==> src/rtl/shift_deser_if.sv <==
// Serial-in / parallel-out bus for shift_deser: serial input side plus the
// valid/ready word output and status flags.
interface shift_deser_if #(parameter int W = 4);
    logic         sin;
    logic         sin_valid;
    logic         dir;
    logic [W-1:0] o;
    logic         o_valid;
    logic         o_ready;
    logic         overrun;
    logic         busy;
    logic         perr;

    modport master (
        output sin, sin_valid, dir, o_ready,
        input  o, o_valid, overrun, busy, perr
    );

    modport slave (
        input  sin, sin_valid, dir, o_ready,
        output o, o_valid, overrun, busy, perr
    );
endinterface

==> src/rtl/shift_deser.sv <==
// Serial-in, parallel-out word receiver with a one-word valid/ready output register.
// Optional macro PARITY_EN: each word is followed by an even-parity bit.
module shift_deser #(
    parameter int W = 4
) (
    input  logic           clk,
    input  logic           nrst,
    input  logic           clear,
    shift_deser_if.slave   bus
);
    localparam int CW = $clog2(W);

`ifdef PARITY_EN
    typedef enum logic [1:0] {IDLE = 2'd0, SHIFT = 2'd1, PARITY = 2'd2} state_t;
`else
    typedef enum logic [1:0] {IDLE = 2'd0, SHIFT = 2'd1} state_t;
`endif

    state_t        state, state_n;
    logic [CW-1:0] count, count_n;
    logic [W-1:0]  sreg, sreg_n, shifted;
    logic          dir_lat, dir_n, use_dir;
    logic          done;
    logic [W-1:0]  o_q;
    logic          o_valid_q, overrun_q;
`ifdef PARITY_EN
    logic          perr_n, perr_q;
`endif

    // The direction input only matters on the first bit of a word.
    assign use_dir = (state == IDLE) ? bus.dir : dir_lat;
    assign shifted = use_dir ? {bus.sin, sreg[W-1:1]} : {sreg[W-2:0], bus.sin};

    always_comb begin
        state_n = state;
        count_n = count;
        sreg_n  = sreg;
        dir_n   = dir_lat;
        done    = 1'b0;
`ifdef PARITY_EN
        perr_n  = 1'b0;
`endif
        case (state)
            IDLE: begin
                if (bus.sin_valid) begin
                    dir_n   = bus.dir;
                    sreg_n  = shifted;
                    count_n = CW'(1);
                    state_n = SHIFT;
                end
            end
            SHIFT: begin
                if (bus.sin_valid) begin
                    sreg_n = shifted;
                    if (count == CW'(W - 1)) begin
                        count_n = '0;
`ifdef PARITY_EN
                        state_n = PARITY;
`else
                        done    = 1'b1;
                        state_n = IDLE;
`endif
                    end else begin
                        count_n = count + CW'(1);
                    end
                end
            end
`ifdef PARITY_EN
            PARITY: begin
                if (bus.sin_valid) begin
                    state_n = IDLE;
                    if ((^sreg) ^ bus.sin) perr_n = 1'b1;
                    else                   done   = 1'b1;
                end
            end
`endif
            default: state_n = IDLE;
        endcase
    end

    always_ff @(posedge clk or negedge nrst) begin
        if (!nrst) begin
            state     <= IDLE;
            count     <= '0;
            sreg      <= '0;
            dir_lat   <= 1'b0;
            o_q       <= '0;
            o_valid_q <= 1'b0;
            overrun_q <= 1'b0;
        end else if (clear) begin
            state     <= IDLE;
            count     <= '0;
            sreg      <= '0;
            dir_lat   <= 1'b0;
            o_q       <= '0;
            o_valid_q <= 1'b0;
            overrun_q <= 1'b0;
        end else begin
            state   <= state_n;
            count   <= count_n;
            sreg    <= sreg_n;
            dir_lat <= dir_n;
            // A completion can replace a word being consumed this cycle; otherwise it is dropped.
            if (done) begin
                if (!o_valid_q || bus.o_ready) begin
                    o_q       <= sreg_n;
                    o_valid_q <= 1'b1;
                end else begin
                    overrun_q <= 1'b1;
                end
            end else if (o_valid_q && bus.o_ready) begin
                o_valid_q <= 1'b0;
            end
        end
    end

`ifdef PARITY_EN
    always_ff @(posedge clk or negedge nrst) begin
        if (!nrst)      perr_q <= 1'b0;
        else if (clear) perr_q <= 1'b0;
        else            perr_q <= perr_n;
    end
    assign bus.perr = perr_q;
`else
    assign bus.perr = 1'b0;
`endif

    assign bus.o       = o_q;
    assign bus.o_valid = o_valid_q;
    assign bus.overrun = overrun_q;
    assign bus.busy    = (state != IDLE);
endmodule

==> src/flat_wrapper.sv <==
// flat-port wrapper written by rule: the top's interface ports become plain ports
module shift_deser_flat 
#(
    parameter int W = 4
)
  (clk, nrst, clear, bus_sin, bus_sin_valid, bus_dir, bus_o_ready, bus_o, bus_o_valid, bus_overrun, bus_busy, bus_perr);
  shift_deser_if #(.W(W)) bus_i ();
  input  logic clk;
  input  logic nrst;
  input  logic clear;
  input wire logic [$bits(bus_i.sin)-1:0] bus_sin;
  input wire logic [$bits(bus_i.sin_valid)-1:0] bus_sin_valid;
  input wire logic [$bits(bus_i.dir)-1:0] bus_dir;
  input wire logic [$bits(bus_i.o_ready)-1:0] bus_o_ready;
  output wire logic [$bits(bus_i.o)-1:0] bus_o;
  output wire logic [$bits(bus_i.o_valid)-1:0] bus_o_valid;
  output wire logic [$bits(bus_i.overrun)-1:0] bus_overrun;
  output wire logic [$bits(bus_i.busy)-1:0] bus_busy;
  output wire logic [$bits(bus_i.perr)-1:0] bus_perr;
  assign bus_i.sin = bus_sin;
  assign bus_i.sin_valid = bus_sin_valid;
  assign bus_i.dir = bus_dir;
  assign bus_i.o_ready = bus_o_ready;
  assign bus_o = bus_i.o;
  assign bus_o_valid = bus_i.o_valid;
  assign bus_overrun = bus_i.overrun;
  assign bus_busy = bus_i.busy;
  assign bus_perr = bus_i.perr;
  shift_deser #(.W(W)) u_core (.clk(clk), .nrst(nrst), .clear(clear), .bus(bus_i));
endmodule
==> config.mk <==
export PLATFORM = asap7
export DESIGN_NAME = shift_deser_flat
export DESIGN_NICKNAME = d
export VERILOG_FILES = /design/src/rtl/shift_deser_if.sv /design/src/rtl/shift_deser.sv /design/src/flat_wrapper.sv
export SDC_FILE = /design/constraint.sdc
export NUM_CORES = 1
export LEC_CHECK = 0
export BUFFER_PORTS_ARGS = -buffer_cell BUFx2_ASAP7_75t_R
export CAP_MARGIN = 25
export CORE_MARGIN = 3
export CORE_UTILIZATION = 30
export CORNER = BC
export DETAILED_ROUTE_END_ITERATION = 7
export HOLD_SLACK_MARGIN = 15.0
export PLACE_DENSITY = 0.49
export SETUP_SLACK_MARGIN = 50.0
export SLEW_MARGIN = 10
export SYNTH_ARGS = -nofsm -noshare
export SYNTH_HDL_FRONTEND = slang
export SYNTH_SLANG_ARGS = --single-unit
==> constraint.sdc <==
# times in ps, capacitances in fF
create_clock -name clk -period 185 [get_ports clk]
set_input_delay 18.5 -clock clk [delete_from_list [all_inputs] [get_ports clk]]
set_output_delay 18.5 -clock clk [all_outputs]
set_load 0.5 [all_outputs]
# Word level (Yosys, flattened, before mapping)
# Cells that the tools add are included.
[word_totals]
ff_bits = 15
output_inout_bits = 8
word_cells = 63
[op_classes]
reduce_logical = 18
n_addsub = 1
eq_ne = 7
muxes = 30
[op_table]
columns = ["op", "n"]
rows = [
  ["4-bit 2-to-1 mux", 7],
  ["1-bit 2-to-1 mux", 14],
  ["2-bit 2-to-1 mux", 7],
  ["2-bit nonzero test", 5],
  ["3-bit != test, second input constant", 3],
  ["2-bit case mux with 2 select lines", 2],
  ["2-bit AND reduction", 4],
  ["3-bit AND reduction", 2],
  ["3-bit nonzero test", 2],
  ["3-bit by 2-bit != test with 1-bit output, second input constant", 1],
  ["2-bit by 1-bit adder with 2-bit output, second input constant", 1],
  ["2-bit by 1-bit equality test with 1-bit output, second input constant", 1],
  ["2-bit equality test, second input constant", 1],
  ["2-bit zero test", 1],
  ["2-bit != test, second input constant", 1],
  ["2-bit OR reduction", 1],
  ["1-bit logical AND", 1],
  ["1-bit zero test", 1],
  ["1-bit logical OR", 1],
]

# Logic depth before layout (Yosys ltp)
# Gate-level depths: netlist of run 1.
[depth]
word_depth = 8
ltp_mapped = 5

# Least setup slack after synthesis of run 1
# Ideal clock, no wire load.
[synth_timing]
path_type = "register to register"
start = "register u_core.state[0]"
end = "register u_core.o_q[1], in the netlist u_core.bus.o[1]"
slack_ps = 29.0
arrival_time_ps = 141.3
n_path_buf = 0
path_stages_with_launch = 5
period_less_slack_ps = 156.0
path_cell_list = "DFFASRHQNx1 NAND2x1 AND5x1 AO221x2 AO21x2"
[synth_between]
elab_chain_cells = 8
elab_cells_between_ends = 13
cone_classes = "eq/ne: 1; mux: 8; reduce/logical: 4"
[synth_lines]
columns = ["element", "line", "source"]
rows = [
  ["start, declared", "shift_deser.sv:19", "state_t state, state_n;"],
  ["start signal, assigned", "shift_deser.sv:99", "state <= state_n;"],
  ["2-bit zero test", "shift_deser.sv:31, shift_deser.sv:43", ""],
  ["1-bit 2-to-1 mux", "shift_deser.sv:31", "assign use_dir = (state == IDLE) ? bus.dir : dir_lat;"],
  ["4-bit 2-to-1 mux", "shift_deser.sv:32", "assign shifted = use_dir ? {bus.sin, sreg[W-1:1]} : {sreg[W-2:0], bus.sin};"],
  ["4-bit 2-to-1 mux", "shift_deser.sv:45, shift_deser.sv:53", ""],
  ["4-bit 2-to-1 mux", "--", ""],
  ["4-bit 2-to-1 mux", "shift_deser.sv:105", "if (!o_valid_q || bus.o_ready) begin"],
  ["4-bit 2-to-1 mux", "shift_deser.sv:104", "if (done) begin"],
  ["4-bit 2-to-1 mux", "shift_deser.sv:90", "end else if (clear) begin"],
  ["end signal, assigned", "shift_deser.sv:106", "o_q <= sreg_n;"],
  ["end, declared", "shift_deser.sv:24", "logic [W-1:0] o_q;"],
]
# Parallel ways exist; a longest one is shown, timed or not. The select of a mux whose other input is x is not followed.
# A chain may end at the register's enable or synchronous reset.

# Final worst setup path of run 1
[layout_timing]
start = "register u_core.state[0]"
end = "register u_core.o_q[2], in the netlist u_core.bus.o[2]"
# Same word-level chain as after synthesis.

==> results.toml, run 1 <==
[outcome]
status = "finished clean"

[logic_synthesis]
synth-simple-area-share = 0.201
synth_compound_area_frac = 0.232
syn_area_per_cell_um2 = 0.144
synth_xor_area_frac = 0
synthAdderAreaFrac = 0
netlist_area_um2 = 11.2
yosysSeqAreaShare = 0.472
ys_types = 25
synth_comb_area_leader = "compound AO/OA/AOI/OAI gates"
yosys_warnings = 1
ys_ff_latch = 14
yosysTopAreaCell = "DFFASRHQNx1"
ys_top_cells_by_area = "DFFASRHQNx1 (47%), INVx1 (5.4%), OA21x2 (5.4%), AO221x2 (4.3%), AND5x1 (4.2%)"
yosys.area.top_type_share = 0.472
syn_inst = 78

[cells_and_area]
final_cell_mix = "BUFx2 (23), DFFASRHQNx1 (14), TIEHIx1 (14)"
area_delta_synth_final_pct = 35.8
layout.nets = 126
diodes = 0
fin_cells = 160
final_util = 0.445
drive_gt1_frac = 0.432
layout_commonest_cell = "BUFx2"

[floorplan]
rows = 21
die_w_um = 12.1
initial_utilization = 0.328
ioPinCount = 15
core_um2 = 34.3
die_h_um = 12.1
die_area_um2 = 147

[clock_network]
cts-root-buf = "BUFx2"
cts-buffers-inserted = 3
clockBufferDepth = 2
cts_sinks = 14
cts_tree = "built"
clk_latency_ps = 31
htree_levels = 1
clk_pin_slew_ps = 19

[timing]
period_needed_ps = 156
hold_viol = 0
rsz0062_at_grt = "true"
skew_ps = 2.28
worst_pin_slew_ps = 45.7
fin_hold_ws_ps = 17.2
finalCritPeriodShare = 0.846
relSlewSlack = 0.857
maxClockFrequency_mhz = 6390
maxSlewViolCount = 0
setup_viol = 0
setup_tns_ps = 0

[job]
cap_violations = 0

[global_route]
grt_use_total = 0.0207
grt_pass1_vias = 798
grt.overflow.total = 0
grt_max_degree = 16
grt_pass1_wl_um = 389

[setup_path]
end_kind = "flip-flop"
reg2reg_slack_ps = 29
crit_path_end = "u_core.bus.o[2]"
path_max_fanout = 5
crit_required_ps = 204
critPathKind = "flip-flop to flip-flop"
crit_path_start_kind = "flip-flop"
r2r-end = "u_core.bus.o[2]"
r2r_start = "u_core.state[0]"
arrival_ps = 175
r2r_cells = 4
startpoint = "u_core.state[0]"

[placed_design]
hpwl_um = 187
dp.cells = 143
globalplace.congestion = 0.472
port_buffers = 13

[detailed_routing]
via_count = 861
post_drt_wl_per_cell_um = 1.49
drt_iter0_drc = 43
wirelength_um = 238
ant_nets = 0
first_pass_iters = 2
remaining_drc_errors = 0
via_per_inst = 5.38

[power_and_ir_drop]
p_leak_uw = 0.00733
max-vdd-ir-drop_v = 0.00348
p_per_area_mw_per_mm2 = 13700
power_uw = 209

[hold_path]
hold_class = "primary input to flip-flop"
[cell usage after synthesis]
cell          n
OAI22x1       1
OAI21x1       1
BUFx6f        1
AND3x2        1
AO221x1       1
AND3x1        5
OA31x2        1
TIELOx1       1
NOR2x1        4
TIEHIx1       1
OA211x2       3
AND5x1        4
OR2x4         1
AOI21x1       2
BUFx3         1
AO21x2        3
BUFx2         1
NAND2x1       4
DFFASRHQNx1  14
OR3x1         3
INVx2         1
INVx1        14
OA21x2        6
AO221x2       3
OR2x6         1
[cell families (layout without fill, tap and decap cells)]
group,Yosys count,in the layout
AOI/OAI and AO/OA,21,21
buffers and inverters,18,45
other,2,15
and+or+nand+nor,23,23
DFF,14,14
[routing by layer]
metal,track usage,wire (um),part of all wire
M2,0.0460,96,0.40
M3,0.0338,101,0.42
M4,0.0112,24,0.10
M5,0.0111,15,0.063
M6,0,0,0
M7,0,0,0
[through the flow]
stage | area, um2 | worst slack [ps]
floorplan | 11.8 | 31.8
global placement | 13.7 | 25.7
detailed placement | 13.7 | 24.7
CTS | 14.9 | 24.8
global route | 15.3 | 26.1
finish | 15.3 | 28.5
[flip-flops by register name, indices dropped and copies added, names as in the netlist]
register	flops
u_core.bus.o	4
u_core.count	2
u_core.dir_lat	1
u_core.state	1
u_core.bus.overrun	1
u_core.sreg	4
u_core.bus.o_valid	1
[final cells by class]
cell class	count	area [um2]
clock buffers	4	0.394
fillers	195	19.0
inverters	15	0.714
multi-input cells	44	4.87
flip-flops and latches	14	5.31
well taps	42	1.22
tie cells	15	0.656
repair buffers	26	2.10
[power by group]
group,switching (uW),total (uW),internal (uW),leakage [uW]
sequential,3.27,79.1,75.8,0.00146
clock,37.8,83.9,46.1,0.000283
combinational,24.4,46.1,21.7,0.00560
total,65.5,209,144,0.00733
[timing repair]
| action | 4_1_cts | 5_1_grt |
|---|---|---|
| resized for setup | 2 | 4 |
| hold buffers | 8 | 0 |
| pin swaps | 2 | 4 |
| setup buffers | 3 | 2 |
| setup endpoints to repair | 12 | 13 |
| hold endpoints to repair | 18 | 0 |
[worst min-delay path by stage]
stage | startpoint | end | cells after the start | slack [ps]
floorplan | nrst | u_core.bus.o[0] | 0 | 2
global placement | nrst | u_core.bus.o[2] | 1 | 24
detailed placement | nrst | u_core.bus.o[0] | 1 | 24
CTS | bus_o_ready | u_core.bus.o_valid | 4 | 16
global route | bus_o_ready | u_core.bus.o_valid | 4 | 16
finish | bus_o_ready | u_core.bus.o_valid | 4 | 17
[critical path, stage by stage (launching register included)]
cell and delay, ps:
DFFASRHQNx1 54, NAND2x1 25, AND5x1 31, AO221x2 18, AO21x2 15
(Power assumes the default switching activity.)
==> inputs of run 2 (changes only) <==
Settings changed: ABC_AREA from default to 1, PLACE_DENSITY 0.49 to 0.5.
Clock period 185 ps to 130 ps, I/O delays scaled along.
==> results.toml, run 2 <==
[outcome]
status = "finished with violations"
violations = "setup timing"

[placed_design]
hpwl_um = 190
placed_area_um2 = 14.9
globalplace.congestion = 0.461
port_buffers = 13
place_ws_ps = -22.8

[detailed_routing]
ant_nets = 0
first_pass_iters = 2
via_count = 844
drt_iter0_drc = 11
post_drt_wl_per_cell_um = 1.36
via_per_inst = 4.69
remaining_drc_errors = 0
wirelength_um = 245

[logic_synthesis]
syn_area_per_cell_um2 = 0.138
netlist_area_um2 = 11.8
yosysTopAreaCell = "DFFASRHQNx1"
yosysSeqAreaShare = 0.452
ys_top_cells_by_area = "DFFASRHQNx1 (45%), AOI21x1 (18%), NOR2x1 (6.7%), NAND2x1 (6.0%), INVx1 (5.6%)"
yosys_warnings = 1
syn_inst = 85
yosysMostFrequentCell = "AOI21x1"
ys_types = 22
synthTopCellsByCount = "AOI21x1 (18), INVx1 (15), DFFASRHQNx1 (14), NOR2x1 (9), NAND2x1 (8)"
ys.flop_type = "DFFASRHQNx1"
yosys.area.top_type_share = 0.452
ys_ff_latch = 14
synthArstFlopShare = 1.00

[timing]
fin_hold_ws_ps = 11.1
skew_ps = 1.95
relSlewSlack = 0.849
period_needed_ps = 149
final.setup.worst_slack_ps = -19.2
maxClockFrequency_mhz = 6700
setup_viol = 12
rsz0062_at_grt = "true"
finalCritPeriodShare = 1.15
worst_pin_slew_ps = 48.3
maxSlewViolCount = 0
hold_viol = 0

[setup_path]
path_max_fanout = 4
max_stage_delay_ps = 51
end_kind = "flip-flop"
crit_required_ps = 148
crit_buf_inv = 2
critical_path.top_delay_family = "flip-flops"
crit_path_start_kind = "flip-flop"
crit_top_cell = "AOI21x1"
critPathKind = "flip-flop to flip-flop"
cp_cell_sequence = "BUFx3 > NOR2x2 > NAND2x2 > OAI21x1 > BUFx6f > AOI21x1 > AOI21x1"
arrival_ps = 167
slowest_stage = "DFFASRHQNx1"

[cells_and_area]
final_util = 0.458
fillers = 202
area_delta_synth_final_pct = 43.9
seqCellArea_um2 = 5.31
fin_area_um2 = 16.9
multi_input_area_um2 = 5.29
layout.nets = 145
layout_commonest_cell = "BUFx3"
drive_gt1_frac = 0.382
diodes = 0
final_cell_mix = "BUFx3 (24), AOI21x1 (18), BUFx2 (15)"

[clock_network]
cts_sinks = 14
cts_hold_repair.buffers = 6
cts_tree = "built"
clk_latency_ps = 31
clk_pin_slew_ps = 18
cts-root-buf = "BUFx2"
clockBufferDepth = 2
cts-buffers-inserted = 3
htree_levels = 1

[floorplan]
die_area_um2 = 150
rows = 22
die_h_um = 12.3
core_um2 = 36.9
die_w_um = 12.3
initial_utilization = 0.319
ioPinCount = 15

[global_route]
grt_max_degree = 15
grt_pass1_wl_um = 379
grt.overflow.total = 0
grt_pass1_vias = 800
grt_use_total = 0.0200

[power_and_ir_drop]
power_uw = 367
p_leak_uw = 0.00820
max-vdd-ir-drop_v = 0.00493
p_per_area_mw_per_mm2 = 21700

[hold_path]
hold_class = "primary input to flip-flop"

[job]
cap_violations = 0
[run 2: changes by cell type after synthesis, moves of 4 or more]
cell,previous run,this run
OA21x2,6,0
AND5x1,4,0
NOR2x1,4,9
NAND2x1,4,8
AND3x1,5,1
AOI21x1,2,18
[run 2: routing by layer]
metal,vias to the layer above,track usage,routed length [um]
M2,464,0.0427,101
M4,9,0.00983,14
M3,21,0.0357,115
M1,350,-,-
M5,0,0.00973,13
M7,-,0,0
M6,0,0,0
[run 2: worst min-delay path: cells and delay by family]
kind | cells | cell delay (ps)
buf+inv | 2 | 14
compound gates | 1 | 14
simple gates | 1 | 14
[run 2: timing repair]
| item | 4_1_cts | 5_1_grt |
|---|---|---|
| resized for setup | 10 | 0 |
| setup buffers | 9 | 4 |
| hold endpoints to repair | 24 | 3 |
| pin swaps | 12 | 7 |
| endpoints found under the setup margin | 21 | 21 |
[run 2: kinds of logic after synthesis]
kind of cell | Yosys count | synth area share
and+or+nand+nor | 22 | 0.179
buffers and inverters | 21 | 0.105
DFF | 14 | 0.452
other | 2 | 0.00744
AOI/OAI and AO/OA | 26 | 0.257
[run 2: cell type report]
cell class | count | share of cell area
timing repair buffer | 38 | 0.193
multi-input combinational | 48 | 0.313
sequential | 14 | 0.314
tap | 44 | 0.0759
clock buffer | 3 | 0.0129
inverter | 18 | 0.0526
tie | 15 | 0.0388
[run 2: path summary, 6_finish.rpt]
check,from,end,slack (ps),cells past startpoint
setup / recovery,u_core.state[0],u_core.bus.o[1],-19,7
hold / removal,bus_o_ready,u_core.bus.o_valid,11,4
setup reg to reg,u_core.state[0],u_core.bus.o[1],-19,7
hold reg to reg,u_core.dir_lat,u_core.dir_lat,55,2
max in group asynchronous,nrst,u_core.state[0],99,4
min in group asynchronous,nrst,u_core.count[0],17,4
[run 2: power breakdown]
| part | total [uW] | switching, uW | internal (uW) |
|---|---|---|---|
| Clock | 82.9 | 51.5 | 31.4 |
| Sequential | 141 | 11.4 | 129 |
| Combinational | 144 | 74.7 | 69.0 |
[run 2: through the flow]
stage	std cells	TNS [ps]
after floorplan	98	-47.5
after global placement	158	-186
after detailed placement	158	-207
after CTS	176	-140
after global routing	180	-207
final	180	-147
==> inputs of run 3 (changes only) <==
Settings changed: PLACE_DENSITY 0.5 to 0.49.
Clock period 130 ps to 165 ps, I/O delays scaled along.
==> results.toml, run 3 (synthesized netlist as in run 2, its figures left out) <==
[outcome]
status = "finished clean"

[timing]
maxClockFrequency_mhz = 6850
setup_tns_ps = 0
relSlewSlack = 0.846
finalCritPeriodShare = 0.885
skew_ps = 1.87
worst_pin_slew_ps = 49.3
hold_viol = 0
period_needed_ps = 146
rsz0062_at_grt = "true"
final.setup.worst_slack_ps = 18.9
setup_viol = 0
maxSlewViolCount = 0

[floorplan]
core_um2 = 36.9
die_h_um = 12.3
die_area_um2 = 150
rows = 22
initial_utilization = 0.319
ioPinCount = 15
die_w_um = 12.3

[cells_and_area]
final_cell_mix = "BUFx3 (20), AOI21x1 (18), BUFx2 (17)"
fin_cells = 177
layout.nets = 142
diodes = 0
drive_gt1_frac = 0.368
fillers = 224
area_delta_synth_final_pct = 40.5
layout_commonest_cell = "BUFx3"
final_util = 0.447

[power_and_ir_drop]
p_comb_frac = 0.387
max-vdd-ir-drop_v = 0.00340
clockPowerShare = 0.226
p_int_uw = 179
p_per_area_mw_per_mm2 = 17300
swShare = 0.374
pwr-share-seq = 0.387
power_switching_uw = 107
p_leak_uw = 0.00761

[clock_network]
cts-root-buf = "BUFx2"
htree_levels = 1
clockBufferDepth = 2
cts-buffers-inserted = 3
cts_sinks = 14
cts_tree = "built"
clk_latency_ps = 31
clk_pin_slew_ps = 18

[detailed_routing]
ant_nets = 0
drt_iter0_drc = 9
wirelength_um = 237
via_per_inst = 4.85
post_drt_wl_per_cell_um = 1.34
remaining_drc_errors = 0
first_pass_iters = 2
via_count = 858

[placed_design]
port_buffers = 13
dp.cells = 155
hpwl_um = 190
globalplace.congestion = 0.467
place_ws_ps = 18.6

[job]
cap_violations = 0

[global_route]
grt_pass1_vias = 813
grt_use_total = 0.0206
grt_max_degree = 15
grt.overflow.total = 0
grt_pass1_wl_um = 390

[setup_path]
path_max_fanout = 4
r2r_cells = 7
end_kind = "flip-flop"
crit_required_ps = 183
crit_path_start_kind = "flip-flop"
critPathKind = "flip-flop to flip-flop"
arrival_ps = 164

[hold_path]
hold_class = "primary input to flip-flop"
hold_path_depth = 5
==> run 3: changes by cell type in the layout (fill, tap and decap cells not counted) <==
| cell | before | now |
|---|---|---|
| BUFx6f | 2 | 1 |
| AND2x2 | 0 | 1 |
| AND2x4 | 2 | 1 |
| BUFx3 | 24 | 20 |
| BUFx2 | 15 | 17 |
==> run 3: cell type report <==
type | instances | area (um2) | area share
Tap cell | 44 | 1.28 | 0.0777
Clock buffer | 3 | 0.219 | 0.0133
Timing Repair Buffer | 35 | 2.92 | 0.177
Sequential cell | 14 | 5.31 | 0.322
Multi-Input combinational cell | 48 | 5.23 | 0.317
Tie cell | 15 | 0.656 | 0.0398
Inverter | 18 | 0.889 | 0.0539
==> run 3: critical path: stages (launching register included) <==
cell         delay [ps]
DFFASRHQNx1          45
BUFx3                19
NOR2x2                9
NAND2x2               8
OAI21x1              12
BUFx3                20
AOI21x1               9
AOI21x1              10
==> run 3: what timing repair did <==
action | CTS | global route
gates resized for setup | 3 | 5
pin swaps | 11 | 10
endpoints found under the setup margin | 18 | 21
endpoints found under the hold margin | 20 | 0
setup buffers | 9 | 4
hold buffers | 6 | 0
==> run 3: metrics by stage <==
stage               hold WS [ps]  power [uW]  instance area, um2
floorplan                 -0.403         178                12.4
global route                17.3         299                16.5
global placement            22.3         196                14.5
finish                      17.3         286                16.5
detailed placement          22.2         197                14.5
CTS                         16.8         283                16.0
==> run 3: worst paths after layout <==
kind	startpoint	endpoint	slack, ps
max	u_core.state[0]	u_core.bus.o[3]	19
min	bus_sin	u_core.sreg[0]	17
max reg2reg	u_core.state[0]	u_core.bus.o[3]	19
min reg2reg	u_core.bus.overrun	u_core.bus.overrun	49
max in group asynchronous	nrst	u_core.sreg[0]	130
min in group asynchronous	nrst	u_core.count[1]	21
==> run 3: per-layer routing <==
| metal | global-route usage | routed length (um) | vias to the layer above |
|---|---|---|---|
| M6 | 0 | 0 | 0 |
| M2 | 0.0439 | 93 | 474 |
| M1 | - | - | 344 |
| M3 | 0.0365 | 110 | 31 |
| M5 | 0.0100 | 13 | 0 |
| M4 | 0.0106 | 19 | 9 |
| M7 | 0 | 0 | - |
==> run 3: power groups by stage <==
| stage | logic (uW) | clock network [uW] | registers (uW) |
|---|---|---|---|
| CTS | 105 | 67.3 | 111 |
| global route | 118 | 70.0 | 111 |
| global placement | 83.1 | 0 | 113 |
| detailed placement | 83.4 | 0 | 113 |
| finish | 111 | 64.8 | 111 |
| floorplan | 65.2 | 0 | 112 |
